<file path="src/rtl/lc3b_decode_stage.sv">
// lc3b_decode_stage
//   LC-3b decode stage sitting between fetch and execute. One fetched
//   instruction is held in the ID register and decoded combinationally. The
//   decoded bundle is registered into the EX register, which drives execute
//   through a valid/ready handshake. A load followed by a dependent
//   instruction gets one bubble when LOAD_USE_STALL is set. flush drops
//   everything in flight.
// Ports
//   clk, rst            clock, synchronous active-high reset
//   if_valid/if_ready   fetch handshake, if_pc (PC+2) and if_ir (instruction)
//   flush               redirect, discards ID and EX contents
//   ex_valid/ex_ready   execute handshake
//   ex_*                registered decoded bundle (pc, opcode, aluop, register
//                       indices, immediate, control bits)
module lc3b_decode_stage #(
  parameter logic LOAD_USE_STALL = 1'b1
) (
  input  logic        clk,
  input  logic        rst,
  input  logic        if_valid,
  output logic        if_ready,
  input  logic [15:0] if_pc,
  input  logic [15:0] if_ir,
  input  logic        flush,
  output logic        ex_valid,
  input  logic        ex_ready,
  output logic [15:0] ex_pc,
  output logic [3:0]  ex_opcode,
  output logic [3:0]  ex_aluop,
  output logic [2:0]  ex_dest,
  output logic [2:0]  ex_src1,
  output logic [2:0]  ex_src2,
  output logic [15:0] ex_imm,
  output logic        ex_load_regfile,
  output logic        ex_load_cc,
  output logic        ex_mem_read,
  output logic        ex_mem_write,
  output logic        ex_byte
);

  localparam logic [3:0] OP_BR   = 4'd0;
  localparam logic [3:0] OP_ADD  = 4'd1;
  localparam logic [3:0] OP_LDB  = 4'd2;
  localparam logic [3:0] OP_STB  = 4'd3;
  localparam logic [3:0] OP_JSR  = 4'd4;
  localparam logic [3:0] OP_AND  = 4'd5;
  localparam logic [3:0] OP_LDR  = 4'd6;
  localparam logic [3:0] OP_STR  = 4'd7;
  localparam logic [3:0] OP_NOT  = 4'd9;
  localparam logic [3:0] OP_LDI  = 4'd10;
  localparam logic [3:0] OP_STI  = 4'd11;
  localparam logic [3:0] OP_JMP  = 4'd12;
  localparam logic [3:0] OP_SHF  = 4'd13;
  localparam logic [3:0] OP_LEA  = 4'd14;
  localparam logic [3:0] OP_TRAP = 4'd15;

  localparam logic [3:0] ALU_ADD = 4'd0;
  localparam logic [3:0] ALU_AND = 4'd1;
  localparam logic [3:0] ALU_NOT = 4'd2;
  localparam logic [3:0] ALU_SLL = 4'd4;
  localparam logic [3:0] ALU_SRL = 4'd5;
  localparam logic [3:0] ALU_SRA = 4'd6;

  logic        id_valid;
  logic [15:0] id_pc;
  logic [15:0] id_ir;

  logic [3:0]  d_aluop;
  logic [2:0]  d_dest;
  logic [2:0]  d_src2;
  logic [15:0] d_imm;
  logic        d_load_regfile, d_load_cc, d_mem_read, d_mem_write, d_byte;
  logic        d_uses1, d_uses2;

  logic ex_adv, hazard, id_move, accept;

  always_comb begin
    d_aluop        = ALU_ADD;
    d_dest         = id_ir[11:9];
    d_src2         = id_ir[2:0];
    d_imm          = 16'h0000;
    d_load_regfile = 1'b0;
    d_load_cc      = 1'b0;
    d_mem_read     = 1'b0;
    d_mem_write    = 1'b0;
    d_byte         = 1'b0;
    d_uses1        = 1'b0;
    d_uses2        = 1'b0;
    case (id_ir[15:12])
      OP_ADD, OP_AND: begin
        d_uses1        = 1'b1;
        d_uses2        = ~id_ir[5];
        d_load_regfile = 1'b1;
        d_load_cc      = 1'b1;
        d_imm          = {{11{id_ir[4]}}, id_ir[4:0]};
        if (id_ir[15:12] == OP_AND) d_aluop = ALU_AND;
      end
      OP_NOT: begin
        d_uses1        = 1'b1;
        d_load_regfile = 1'b1;
        d_load_cc      = 1'b1;
        d_aluop        = ALU_NOT;
      end
      OP_SHF: begin
        d_uses1        = 1'b1;
        d_load_regfile = 1'b1;
        d_load_cc      = 1'b1;
        d_imm          = {12'h000, id_ir[3:0]};
        // ir[4] selects left/right, ir[5] arithmetic vs logical right shift
        if (!id_ir[4])     d_aluop = ALU_SLL;
        else if (!id_ir[5]) d_aluop = ALU_SRL;
        else               d_aluop = ALU_SRA;
      end
      OP_LDB, OP_LDR, OP_LDI: begin
        d_uses1        = 1'b1;
        d_load_regfile = 1'b1;
        d_load_cc      = 1'b1;
        d_mem_read     = 1'b1;
        d_byte         = (id_ir[15:12] == OP_LDB);
        if (id_ir[15:12] == OP_LDB)      d_imm = {{10{id_ir[5]}}, id_ir[5:0]};
        else if (id_ir[15:12] == OP_LDR) d_imm = {{9{id_ir[5]}}, id_ir[5:0], 1'b0};
        else                             d_imm = {{6{id_ir[8]}}, id_ir[8:0], 1'b0};
      end
      OP_STB, OP_STR, OP_STI: begin
        // stores read the data register from the dest field
        d_uses1     = 1'b1;
        d_uses2     = 1'b1;
        d_src2      = id_ir[11:9];
        d_mem_write = 1'b1;
        d_byte      = (id_ir[15:12] == OP_STB);
        if (id_ir[15:12] == OP_STB)      d_imm = {{10{id_ir[5]}}, id_ir[5:0]};
        else if (id_ir[15:12] == OP_STR) d_imm = {{9{id_ir[5]}}, id_ir[5:0], 1'b0};
        else                             d_imm = {{6{id_ir[8]}}, id_ir[8:0], 1'b0};
      end
      OP_BR: d_imm = {{6{id_ir[8]}}, id_ir[8:0], 1'b0};
      OP_LEA: begin
        d_load_regfile = 1'b1;
        d_load_cc      = 1'b1;
        d_imm          = {{6{id_ir[8]}}, id_ir[8:0], 1'b0};
      end
      OP_JSR: begin
        // ir[11]=1 is PC-relative JSR, ir[11]=0 is JSRR through BaseR
        d_dest         = 3'd7;
        d_load_regfile = 1'b1;
        d_uses1        = ~id_ir[11];
        if (id_ir[11]) d_imm = {{4{id_ir[10]}}, id_ir[10:0], 1'b0};
      end
      OP_TRAP: begin
        d_dest         = 3'd7;
        d_load_regfile = 1'b1;
        d_imm          = {7'h00, id_ir[7:0], 1'b0};
      end
      OP_JMP: d_uses1 = 1'b1;
      default: ;  // RTI behaves as a NOP
    endcase
  end

  assign ex_adv  = ~ex_valid | ex_ready;
  assign hazard  = LOAD_USE_STALL & ex_valid & ex_mem_read & ex_load_regfile & id_valid
                 & ((d_uses1 & (id_ir[8:6] == ex_dest)) | (d_uses2 & (d_src2 == ex_dest)));
  assign id_move  = id_valid & ex_adv & ~hazard;
  assign if_ready = ~rst & ~flush & (~id_valid | id_move);
  assign accept   = if_valid & if_ready;

  always_ff @(posedge clk) begin
    if (rst) begin
      id_valid        <= 1'b0;
      id_pc           <= 16'h0000;
      id_ir           <= 16'h0000;
      ex_valid        <= 1'b0;
      ex_pc           <= 16'h0000;
      ex_opcode       <= 4'h0;
      ex_aluop        <= 4'h0;
      ex_dest         <= 3'd0;
      ex_src1         <= 3'd0;
      ex_src2         <= 3'd0;
      ex_imm          <= 16'h0000;
      ex_load_regfile <= 1'b0;
      ex_load_cc      <= 1'b0;
      ex_mem_read     <= 1'b0;
      ex_mem_write    <= 1'b0;
      ex_byte         <= 1'b0;
    end else begin
      if (flush) begin
        id_valid <= 1'b0;
      end else if (accept) begin
        id_valid <= 1'b1;
        id_pc    <= if_pc;
        id_ir    <= if_ir;
      end else if (id_move) begin
        id_valid <= 1'b0;
      end

      if (flush)       ex_valid <= 1'b0;
      else if (ex_adv) ex_valid <= id_move;

      // fields follow the ID slot whenever EX advances; a bubble carries
      // the stalled instruction's decode with ex_valid low
      if (ex_adv) begin
        ex_pc           <= id_pc;
        ex_opcode       <= id_ir[15:12];
        ex_aluop        <= d_aluop;
        ex_dest         <= d_dest;
        ex_src1         <= id_ir[8:6];
        ex_src2         <= d_src2;
        ex_imm          <= d_imm;
        ex_load_regfile <= d_load_regfile;
        ex_load_cc      <= d_load_cc;
        ex_mem_read     <= d_mem_read;
        ex_mem_write    <= d_mem_write;
        ex_byte         <= d_byte;
      end
    end
  end

endmodule
</file>
<file path="config.mk">
export PLATFORM = asap7
export DESIGN_NAME = lc3b_decode_stage
export DESIGN_NICKNAME = d
export VERILOG_FILES = /design/src/rtl/lc3b_decode_stage.sv
export SDC_FILE = /design/constraint.sdc
export NUM_CORES = 1
export LEC_CHECK = 0
export BUFFER_PORTS_ARGS = -buffer_cell BUFx2_ASAP7_75t_R
export CORE_UTILIZATION = 30
export CORNER = BC
export DETAILED_ROUTE_END_ITERATION = 6
export GPL_TIMING_DRIVEN = 1
export SETUP_SLACK_MARGIN = 30.0
export SLEW_MARGIN = 20
export SYNTH_ARGS = -nofsm -noshare
export SYNTH_HDL_FRONTEND = slang
export SYNTH_SLANG_ARGS = --single-unit
</file>
<file path="constraint.sdc">
# times in ps, capacitances in fF
create_clock -name clk -period 250 [get_ports clk]
set_input_delay 62.5 -clock clk [delete_from_list [all_inputs] [get_ports clk]]
set_output_delay 62.5 -clock clk [all_outputs]
set_load 1 [all_outputs]
</file>
# == Word-level counts from Yosys, hierarchy flattened ==
# Cells that the tools add are included.
# word_totals
ff_bits,88
in_bits,37
output_inout_bits,56
elab_cells,86
# op_classes
n_eq_ne,16
n_mux,21
bitwise_logic,21
reduce_logical,12
# ops
cell,count
$pmux W16 S7,1
$mux W16,5
$eq A4 B4 Y1 const B,7
$eq A4 B3 Y1 const B,4
$and A1 B1 Y1,11
$reduce_or A11 Y1,1
$reduce_or A10 Y1,1
$pmux W3 S3,1
$eq A4 B2 Y1 const B,2
$reduce_or A2 Y1,4
$reduce_or A8 Y1,1
$mux W1,7
$not A1 Y1,7
$eq A3 B3 Y1,2
$mux W3,2
$pmux W1 S2,3
$reduce_or A3 Y1,2
$eq A4 B1 Y1 const B,1
$logic_not A4 Y1,1
$mux W2,2
$or A1 B1 Y1,3
$reduce_and A2 Y1,1
$reduce_bool A2 Y1,1

# == Logic depth before layout (Yosys ltp) ==
# Gate-level depths: netlist of the first run.
# depth
word_depth,13
depth_mapped,9
depth_no_buf,6

# == Worst setup path after synthesis of the first run ==
# OpenSTA, ideal clock, no wires.
# synth_path
kind,register -> output
start,register id_ir[14]
end,output if_ready
t_arrival_ps,201.9
t_required_ps,187.5
setup_slack_ps,-14.4
path_stages_with_launch,9
cell_sequence,DFFHQNx1 > NOR2x1 > OR3x1 > OA21x2 > OA22x2 > BUFx6f > BUFx6f > OA21x2 > OA21x2
# synth_via
elab_chain_len,11
word_cells_on_any_way,27
classes_between,13 x eq/ne; 3 x mux; 8 x bitwise; 3 x reduce/logical
# synth_lines
item,line,text
from (decl),66,logic [15:0] id_ir;
from (signal assigned),189,id_ir <= if_ir;
$eq A4 B2 Y1 (tied with other cells),89,case (id_ir[15:12])
$reduce_or A3 Y1,n/a,
$mux W3,89,
$eq A3 B3 Y1,160,& ((d_uses1 & (id_ir[8:6] == ex_dest)) | (d_uses2 & (d_src2 == ex_dest)));
$and A1 B1 Y1,160,
$or A1 B1 Y1 *,160,
$and A1 B1 Y1 *,160,
$not A1 Y1 *,161,assign id_move = id_valid & ex_adv & ~hazard;
$and A1 B1 Y1 *,161,
$or A1 B1 Y1 *,162,assign if_ready = ~rst & ~flush & (~id_valid | id_move);
$and A1 B1 Y1 *,162,
to (decl),21,"output logic if_ready,"
# Every way passes the cells marked *; elsewhere a longest branch is shown, timed or not.

# == Final worst setup path of the first run ==
# layout_path
start,register id_ir[15]
end,output if_ready
# The elaborated chain is that of the path after synthesis.

==> results of run 1 <==
-- through the flow --
step           worst slack (ps)  util (%)
6_report                  -46.4      36.6
5_1_grt                   -52.1      36.6
4_1_cts                   -44.7      36.2
3_5_place_dp               3.74      35.0
3_3_place_gp               7.81      35.0
2_1_floorplan             -10.1         -
-- final cells by class --
class | instances | area, sq um
multi-input combinational | 307 | 32.4
fill | 1021 | 132
inverter | 69 | 3.09
timing repair buffer | 138 | 11.7
tie | 1 | 0.0437
clock inverter | 3 | 0.248
sequential | 83 | 24.2
clock buffer | 13 | 1.41
tap | 106 | 3.09
-- power breakdown --
group	total (W)	internal (W)	leakage, nW	switching (W)
combinational	0.000225	0.000124	37.2	0.000101
sequential	0.000544	0.000527	13.7	0.0000163
clock	0.000317	0.000140	1.27	0.000177
-- final timing paths --
check,to,slack (ps),depth (start not counted)
min reg2reg,ex_imm[1],41,1
max,if_ready,-46,8
min,id_valid,36,3
max reg2reg,id_pc[3],3,11
-- synthesized netlist by cell type (2+ instances only) --
cell type / count
DFFHQNx1: 83
INVx1: 67
OA211x2: 67
NOR2x1: 43
AND2x2: 41
BUFx2: 41
AO21x2: 30
NAND2x1: 30
OA21x2: 26
OR3x1: 10
AO21x1: 8
BUFx6f: 8
XOR2x2: 8
OAI21x1: 6
AO221x1: 5
OR4x1: 5
AOI211x1: 4
AOI21x1: 4
AND3x1: 3
OA222x2: 3
OR5x1: 3
XNOR2x2: 3
AOI221x1: 2
OAI22x1: 2
OR2x2: 2
-- routing by layer --
layer  up-vias  GRT usage (%)  routed length [um]
M7           -              0                   0
M6           0              0                   0
M5           0           2.27                  58
M4          66           2.08                 114
M3         254           12.6                 708
M2        2578           15.2                 616
M1        1899              -                   -
-- logic make-up after synthesis --
logic type	after synthesis
compound gates	158
simple gates	138
buf+inv	118
flops	83
xor+xnor	11
other cells	1
-- state kept, by name, indices dropped and copies added (netlist names), 3 cells and up --
name,flops
ex_imm,12
ex_opcode,4
id_pc,16
ex_dest,3
ex_pc,16
id_ir,16
ex_src2,3
ex_src1,3
ex_aluop,3
-- worst max-delay path: stages (launching register included) --
cell and delay, ps:
DFFHQNx1 50, BUFx6f 19, NAND2x2 6, OR4x1 28, OA21x2 14, OA22x2 20
OA21x2 17, OA21x2 18, BUFx3 14
-- timing repair --
action	in CTS	in global routing
setup buffers	3	4
endpoints found under the setup margin	33	36
gates cloned	3	2
pin swaps	2	3
resized for setup	13	12
==> run_results.csv, run 1 <==
group,metric,value,unit
outcome,run_status,"complete, but fails checks",
outcome,failed_checks,"setup timing",
worst_hold_path,min_from,"flush",
sta,max-slew-margin-rel,74.2,%
worst_setup_path,timing.rr.start,"id_ir[15]",
layout,stdcell_count,720,
die,io_pins,93,
sta,rsz0062_at_grt,"yes",
sta,tightest_slew,82.5,ps
route,wl,1500,um
clocking,clock_latency,48,ps
synth,synth_compound_area_share,28.6,%
die,start_util,30.6,%
placement,place_area,72.7,sq um
synth,synth.largest_area_cell,"DFFHQNx1",
placement,routabilityCongestion,0.550,
synth,synth_xor_area_share,2.77,%
synth,yosysSeqAreaShare,38.0,%
pwr,ir_drop,3.78,mV
placement,port_buffers,91,
global_routing,grt.overflow.total,0,
route,first_iter_violations,99,
die,die_h,16.6,um
clocking,cts_tree,"built",
worst_setup_path,cp.arrival,234,ps
sta,fmax,3370,MHz
sta,finalSetupViolCount,1,
route,drc,0,
worst_setup_path,critPathMaxFanout,4,
clocking,cts_hold_buffers,0,
pwr,p_total,0.00109,W
worst_hold_path,hp-class,"input pin to flip-flop",
global_routing,grt_pass1_wl,2330,um
synth,synth_seq_cells,83,
die,row_count,53,
layout,fin_area,76.2,sq um
synth,synth.distinct_cells,30,
die,core,208,sq um
synth,synth_fa_ha_area_share,0,%
sta,whs,36.1,ps
die,die_x,16.6,um
layout,drive_above_1_share,55.7,%
sta,period_minus_slack,296,ps
synth,synthArstFlopShare,0,%
synth,synth_comb_area_leader,"compound AO/OA/AOI/OAI gates",
clocking,clock-root-buffer,"BUFx4",
route,first_pass_iters,4,
sta,skew,3.40,ps
sta,slew_violations,0,
sta,fin_crit_sh,119,%
clocking,htree_num_levels,3,
layout,mostFrequentLayoutCell,"BUFx2",
placement,dp_hpwl,1130,um
run,maxCapViolCount,0,
layout,layout_common_cells,"92 x BUFx2, 80 x DFFHQNx1, 67 x INVx1, 67 x OA211x2, 42 x NOR2x1",
route,vias_per_cell,6.66,
die,die_area,275,sq um
synth,syn_inst,509,
route,wl_per_cell,2.08,um
clocking,cts_sinks,83,
synth,synth_top_area_share,38.0,%
placement,placed_cells,692,
pwr,power_density,14300,mW/mm^2
worst_setup_path,path_class,"flip-flop to output port",
global_routing,grt_pass1_vias,4455,
sta,final.setup.tns,-46.4,ps
layout,diodes,0,
synth,yosysWarnings,1,
clocking,clkSlewWorstSetupHoldPaths,19,ps
synth,avgSynthCellArea,0.125,sq um
synth,synth_area,63.7,sq um
synth,synth-main-ff-cell,"DFFHQNx1",
worst_setup_path,crit_start,"id_ir[15]",
global_routing,grt.total_usage,6.58,%
worst_setup_path,start_kind,"flip-flop",
clocking,clockBufferDepth,2,
synth,synth_nets,546,
worst_setup_path,end_kind,"output port",
synth,synthTopCellsByArea,"DFFHQNx1 38%, OA211x2 12%, NOR2x1 5.9%",
worst_setup_path,cp.required,188,ps
route,vias,4797,
global_routing,grt_max_degree,53,
route,drtAntennaViolNets,0,
sta,fin_ws,-46.4,ps
synth,synthSimpleGateAreaFrac,19.2,%
clocking,numCtsBuffers,9,
layout,syn_to_final_growth,19.6,%
sta,hold_violations,0,
layout,nets,646,
pwr,power.leakage,52.2,nW
(Power assumes the default switching activity.)
==> run 2, diff against run 1 <==
Clock period 250 ps to 270 ps, I/O delays scaled along.
==> run 2 against run 1 <==
The flow still finishes with violations (setup timing). Setup slack improved by 16 ps. Cell count down 1.4%. Largest cell class unchanged. Sequential cell count did not move. Clock power grew 37%. Utilization fell by 0.077 points. Register-to-register slack gained 26 ps. Sequential share of layout area rose by 0.086 points. Global-route usage shrank 0.22 points. Clock skew is 0.68 ps higher. Clock-buffer cell count up 2.
==> run_results.csv, run 2 (synthesis results as in run 1) <==
group,metric,value,unit
route,vias,4717,
worst_setup_path,cp.required,203,ps
run,maxCapViolCount,0,
sta,max-slew-margin-rel,65.4,%
layout,fin_area,76.0,sq um
placement,dp_hpwl,1110,um
placement,post-place-ws,8.65,ps
die,die_area,275,sq um
worst_setup_path,start_kind,"flip-flop",
layout,multi_input_area,32.3,sq um
clocking,numCtsBuffers,9,
layout,syn_to_final_growth,19.3,%
route,first_iter_violations,124,
sta,rsz0062_at_grt,"yes",
pwr,power_density,14800,mW/mm^2
sta,period_minus_slack,300,ps
route,first_pass_iters,4,
clocking,clockBufferDepth,2,
layout,mostFrequentLayoutCell,"BUFx2",
placement,port_buffers,91,
global_routing,grt_pass1_vias,4400,
sta,whs,40.7,ps
outcome,failed_checks,"setup timing",
global_routing,grt.overflow.total,0,
layout,layout_common_cells,"90 x BUFx2, 79 x DFFHQNx1, 67 x INVx1, 67 x OA211x2, 42 x NOR2x1",
clocking,clock_latency,49,ps
sta,slew_violations,0,
layout,drive_above_1_share,55.3,%
layout,nets,636,
outcome,run_status,"complete, but fails checks",
clocking,cts_sinks,83,
die,start_util,30.6,%
global_routing,grt_max_degree,50,
sta,tightest_slew,111,ps
worst_setup_path,end_kind,"output port",
sta,fmax,3330,MHz
sta,finalSetupViolCount,1,
route,vias_per_cell,6.64,
route,drc,0,
clocking,cts_hold_buffers,0,
clocking,cts_tree,"built",
route,drtAntennaViolNets,0,
die,row_count,53,
sta,fin_ws,-30.2,ps
global_routing,grt.total_usage,6.36,%
die,io_pins,93,
clocking,htree_num_levels,3,
placement,place_area,71.9,sq um
sta,final.setup.tns,-30.2,ps
worst_setup_path,critPathMaxFanout,4,
clocking,clock-root-buffer,"BUFx4",
route,wl,1450,um
global_routing,grt_pass1_wl,2260,um
route,wl_per_cell,2.04,um
layout,diodes,0,
worst_setup_path,cp.arrival,233,ps
clocking,clkSlewWorstSetupHoldPaths,20,ps
layout,reg.largest.list,"ex_pc (16), id_ir (16), id_pc (16)",
worst_hold_path,hp-class,"flip-flop to flip-flop",
die,core,208,sq um
sta,fin_crit_sh,111,%
worst_setup_path,path_class,"flip-flop to output port",
die,die_h,16.6,um
pwr,ir_drop,3.49,mV
layout,n_fill_cell,1025,
pwr,p_total,0.00113,W
layout,seq_area,24.3,sq um
die,die_x,16.6,um
placement,routabilityCongestion,0.550,
sta,hold_violations,0,
sta,skew,4.07,ps
pwr,power.leakage,51.4,nW
run 2: changes by cell type in the layout (fill, tap and decap cells not counted), moves of 2 or more:
cell	before	now
BUFx6f	12	6
BUFx3	34	31
BUFx2	92	90
BUFx24	0	2
INVx3	2	0
BUFx12	1	3
run 2: cell type report:
class | count | area share, %
flip-flops and latches | 83 | 31.9
inverters | 69 | 4.07
tie cells | 1 | 0.0575
well taps | 106 | 4.07
clock buffers | 15 | 3.43
multi-input cells | 307 | 42.5
repair buffers | 128 | 13.5
clock inverters | 1 | 0.422
run 2: critical path, cell delays in order, from the launching register on:
cell and delay [ps]:
DFFHQNx2 55, BUFx3 21, OR5x1 29, OA21x2 14
OA22x2 19, OA21x2 17, OA21x2 17, BUFx3 13
run 2: path summary, 6_finish.rpt:
check	slack, ps	cells past startpoint	startpoint	to
worst max-delay path	-30	7	id_ir[13]	if_ready
worst min-delay path	41	1	ex_imm[2]	ex_imm[2]
worst max register to register	29	8	id_ir[13]	id_pc[13]
worst min register to register	41	1	ex_imm[2]	ex_imm[2]
run 2: through the flow:
step,instances,utilization [%]
floorplan,509,-
global placement,686,34.6
detailed placement,686,34.6
CTS,708,36.4
global route,710,36.6
finish,710,36.6
run 2: routing by layer:
| metal | GRT usage (%) | vias up | wire [um] |
|---|---|---|---|
| M6 | 0 | 0 | 0 |
| M7 | 0 | - | 0 |
| M4 | 2.05 | 68 | 108 |
| M3 | 12.0 | 265 | 668 |
| M1 | - | 1879 | - |
| M2 | 14.6 | 2505 | 604 |
| M5 | 2.51 | 0 | 66 |
run 2: timing repair:
item | CTS | global route
gates resized for setup | 11 | 6
gates cloned | 0 | 0
pin swaps | 5 | 3
setup buffers | 6 | 2
endpoints found under the setup margin | 33 | 33
run 2: power breakdown:
part           leakage [nW]  internal [W]  switching, W  total, W
registers              13.8      0.000488     0.0000152  0.000503
logic                  35.1     0.0000988     0.0000883  0.000187
clock network          2.46      0.000265      0.000170  0.000435
==> run 3, diff against run 2 <==
Settings changed: ABC_AREA set to 1.
==> run 3 against run 2 <==
Global-route usage up 0.32 points. Die area up 5.9%. Clock-buffer cell count down 1. Synthesized cell count up 5.7%. Critical endpoint unchanged. Cell count up 7.6%. Critical path depth up 3. First-iteration DRC count down 31%. Total power down 15%. Combinational power down 14%. The flow still finishes with violations (setup timing). Largest power group unchanged. Sequential power down 3%. Utilization up 0.28 points.
==> run_results.csv, run 3 <==
group,metric,value,unit
synth,synth.distinct_cells,30,
pwr,power_density,11700,mW/mm^2
synth,synth_compound_area_share,33.5,%
route,first_iter_violations,85,
synth,yosysWarnings,1,
die,core,223,sq um
clocking,clock-root-buffer,"BUFx4",
sta,tightest_slew,108,ps
worst_setup_path,cp.required,203,ps
worst_setup_path,cpLargestDelayFamily,"simple AND/OR/NAND/NOR gates",
pwr,p_int,0.000699,W
layout,seq_area,24.3,sq um
worst_setup_path,path_class,"flip-flop to output port",
pwr,power_switching,0.000258,W
sta,fmax,3300,MHz
sta,finalSetupViolCount,32,
route,drtAntennaViolNets,0,
synth,synth.largest_area_cell,"DFFHQNx1",
run,maxCapViolCount,0,
die,die_x,17.1,um
die,die_h,17.1,um
clocking,cts_sinks,83,
worst_setup_path,cp.arrival,236,ps
sta,period_minus_slack,303,ps
worst_setup_path,critPathMaxFanout,5,
clocking,cts_hold_buffers,0,
route,wl_m2,688,um
synth,synth_most_common_cell,"INVx1",
worst_setup_path,reg2reg_slack,-16,ps
pwr,clkPwrFrac,32.0,%
clocking,clkSlewWorstSetupHoldPaths,20,ps
global_routing,grt.total_usage,6.68,%
global_routing,grt_max_degree,56,
synth,syn_inst,538,
worst_hold_path,hp-class,"input pin to flip-flop",
layout,drive_above_1_share,40.1,%
synth,synth_top_area_share,35.6,%
die,start_util,30.5,%
global_routing,grt.overflow.total,0,
global_routing,grt_pass1_wl,2410,um
worst_hold_path,min_from,"if_ir[10]",
route,vias_per_cell,6.45,
clocking,clock_latency,48,ps
sta,fin_crit_sh,112,%
worst_setup_path,critPathBufInv,2,
worst_setup_path,critPathMostFrequentCell,"AOI21x1",
synth,synthArstFlopShare,0,%
synth,synth-main-ff-cell,"DFFHQNx1",
pwr,power.share.switching,27.0,%
layout,reg.largest.list,"ex_pc (16), id_ir (16), id_pc (16)",
die,row_count,55,
placement,port_buffers,91,
synth,synth.top_cells.by_count,"101 x INVx1, 83 x DFFHQNx1, 60 x OA21x2",
route,wl_per_cell,2.04,um
pwr,power_frac_comb,16.8,%
synth,synth_seq_cells,83,
worst_hold_path,hold_end,"id_ir[10]",
synth,synth_nets,575,
layout,final_util,36.8,%
worst_setup_path,path_cells,"NOR2x2, BUFx6f, NAND3x1, AOI21x1, NOR2x1, NOR2x1, AOI21x1, OAI21x1, AOI21x1, BUFx2",
synth,synthTopCellsByArea,"DFFHQNx1 36%, OA21x2 9.0%, NAND3x1 8.5%",
pwr,ir_drop,2.98,mV
synth,synthSimpleGateAreaFrac,18.1,%
global_routing,grt_pass1_vias,4599,
worst_setup_path,start_kind,"flip-flop",
pwr,power.leakage,56.7,nW
worst_setup_path,timing.rr.start,"id_ir[13]",
worst_setup_path,cpMaxStageDelayCell,"DFFHQNx2",
sta,fin_ws,-33.2,ps
synth,synth_area,68.0,sq um
outcome,failed_checks,"setup timing",
worst_setup_path,critPathMaxStageDelay,50,ps
route,drc,0,
pwr,p_seq_share,51.2,%
outcome,run_status,"complete, but fails checks",
worst_setup_path,end_kind,"output port",
synth,synth_xor_area_share,0.708,%
clocking,htree_num_levels,3,
placement,dp_hpwl,1180,um
route,vias,4930,
synth,synth_fa_ha_area_share,0,%
layout,multi_input_area,35.8,sq um
placement,placed_cells,722,
layout,diodes,0,
synth,yosysSeqAreaShare,35.6,%
worst_hold_path,holdPathStages,3,
die,io_pins,93,
synth,synth_comb_area_leader,"compound AO/OA/AOI/OAI gates",
synth,avgSynthCellArea,0.126,sq um
worst_setup_path,worst_r2r_path_depth,16,
layout,stdcell_count,764,
sta,skew,3.45,ps
clocking,clockBufferDepth,2,
layout,layout_common_cells,"97 x INVx1, 93 x BUFx2, 79 x DFFHQNx1",
sta,hold_violations,0,
layout,syn_to_final_growth,20.9,%
layout,n_fill_cell,1098,
worst_setup_path,rr_endpoint,"id_pc[15]",
route,wl_m4,117,um
clocking,cts_tree,"built",
placement,routabilityCongestion,0.568,
layout,mostFrequentLayoutCell,"INVx1",
sta,slew_violations,0,
clocking,numCtsBuffers,9,
layout,nets,687,
route,wl,1560,um
sta,rsz0062_at_grt,"yes",
route,first_pass_iters,4,
route,m3_wirelength,696,um
die,die_area,291,sq um
sta,max-slew-margin-rel,66.4,%
==> run 3: changes by cell type after synthesis, moves of 11 or more <==
| cell | before | now |
|---|---|---|
| OA211x2 | 67 | 7 |
| AOI21x1 | 4 | 49 |
| OAI21x1 | 6 | 46 |
| NAND3x1 | 0 | 36 |
| INVx1 | 67 | 101 |
| OA21x2 | 26 | 60 |
| AND2x2 | 41 | 8 |
| AO21x2 | 30 | 0 |
| NOR2x1 | 43 | 19 |
| AO21x1 | 8 | 24 |
| NAND2x1 | 30 | 15 |
| BUFx2 | 41 | 30 |
==> run 3: cell type report <==
cell class	count	share of cell area (%)
Multi-Input combinational cell	309	43.6
Sequential cell	83	29.5
Timing Repair Buffer	142	15.1
Inverter	104	5.73
Tap cell	110	3.90
Clock buffer	14	2.01
Clock inverter	1	0.0887
Tie cell	1	0.0532
==> run 3: power groups by stage <==
stage	logic [W]	clock network, W	registers [W]
after floorplan	0.000117	0	0.000507
after global placement	0.000147	0	0.000508
after detailed placement	0.000148	0	0.000508
after CTS	0.000157	0.000311	0.000490
after global routing	0.000168	0.000326	0.000490
final	0.000161	0.000307	0.000490
==> run 3: repair_timing <==
item                       in CTS  in global routing
setup buffers                  15                  8
gates resized for setup        24                 11
setup endpoints to repair      33                 35
gates cloned                    3                  1
pin swaps                       6                 10
==> run 3: cells by family after synthesis <==
group           Yosys count
compound gates          201
buf+inv                 145
simple gates            105
flops                    83
xor+xnor                  3
other cells               1
==> run 3: through the flow <==
stage / instance area, sq um / setup TNS, ps / power (W) / setup slack, ps / hold slack [ps]
6_report: 82.1 / -323 / 0.000958 / -33.2 / 35.5
5_1_grt: 82.1 / -642 / 0.000984 / -44.9 / 32.3
4_1_cts: 81.0 / -33.1 / 0.000958 / -33.1 / 34.0
3_5_place_dp: 76.7 / 0 / 0.000656 / 11.6 / 42.4
3_3_place_gp: 76.7 / 0 / 0.000655 / 14.0 / 42.8
2_1_floorplan: 68.2 / -1.97 / 0.000623 / -1.97 / 40.7
==> run 3: worst max-delay path by stage <==
| stage | slack, ps | startpoint | endpoint | cells past startpoint |
|---|---|---|---|---|
| after floorplan | -2 | id_ir[13] | if_ready | 11 |
| after global placement | 14 | id_ir[14] | if_ready | 10 |
| after detailed placement | 12 | id_ir[14] | if_ready | 10 |
| after CTS | -33 | id_ir[13] | if_ready | 10 |
| after global routing | -45 | id_ir[13] | if_ready | 10 |
| final | -33 | id_ir[13] | if_ready | 10 |
==> run 3: layer usage <==
| layer | global-route usage [%] | part of all wire (%) |
|---|---|---|
| M6 | 0 | 0 |
| M5 | 2.36 | 3.7 |
| M4 | 1.75 | 7.5 |
| M3 | 12.0 | 45 |
| M7 | 0 | 0 |
| M2 | 16.7 | 44 |
==> run 3: tightest hold or removal path, delay by kind of cell <==
kind            cells  cell delay [ps]
compound gates      1                7
buf+inv             1               11
simple gates        1               11
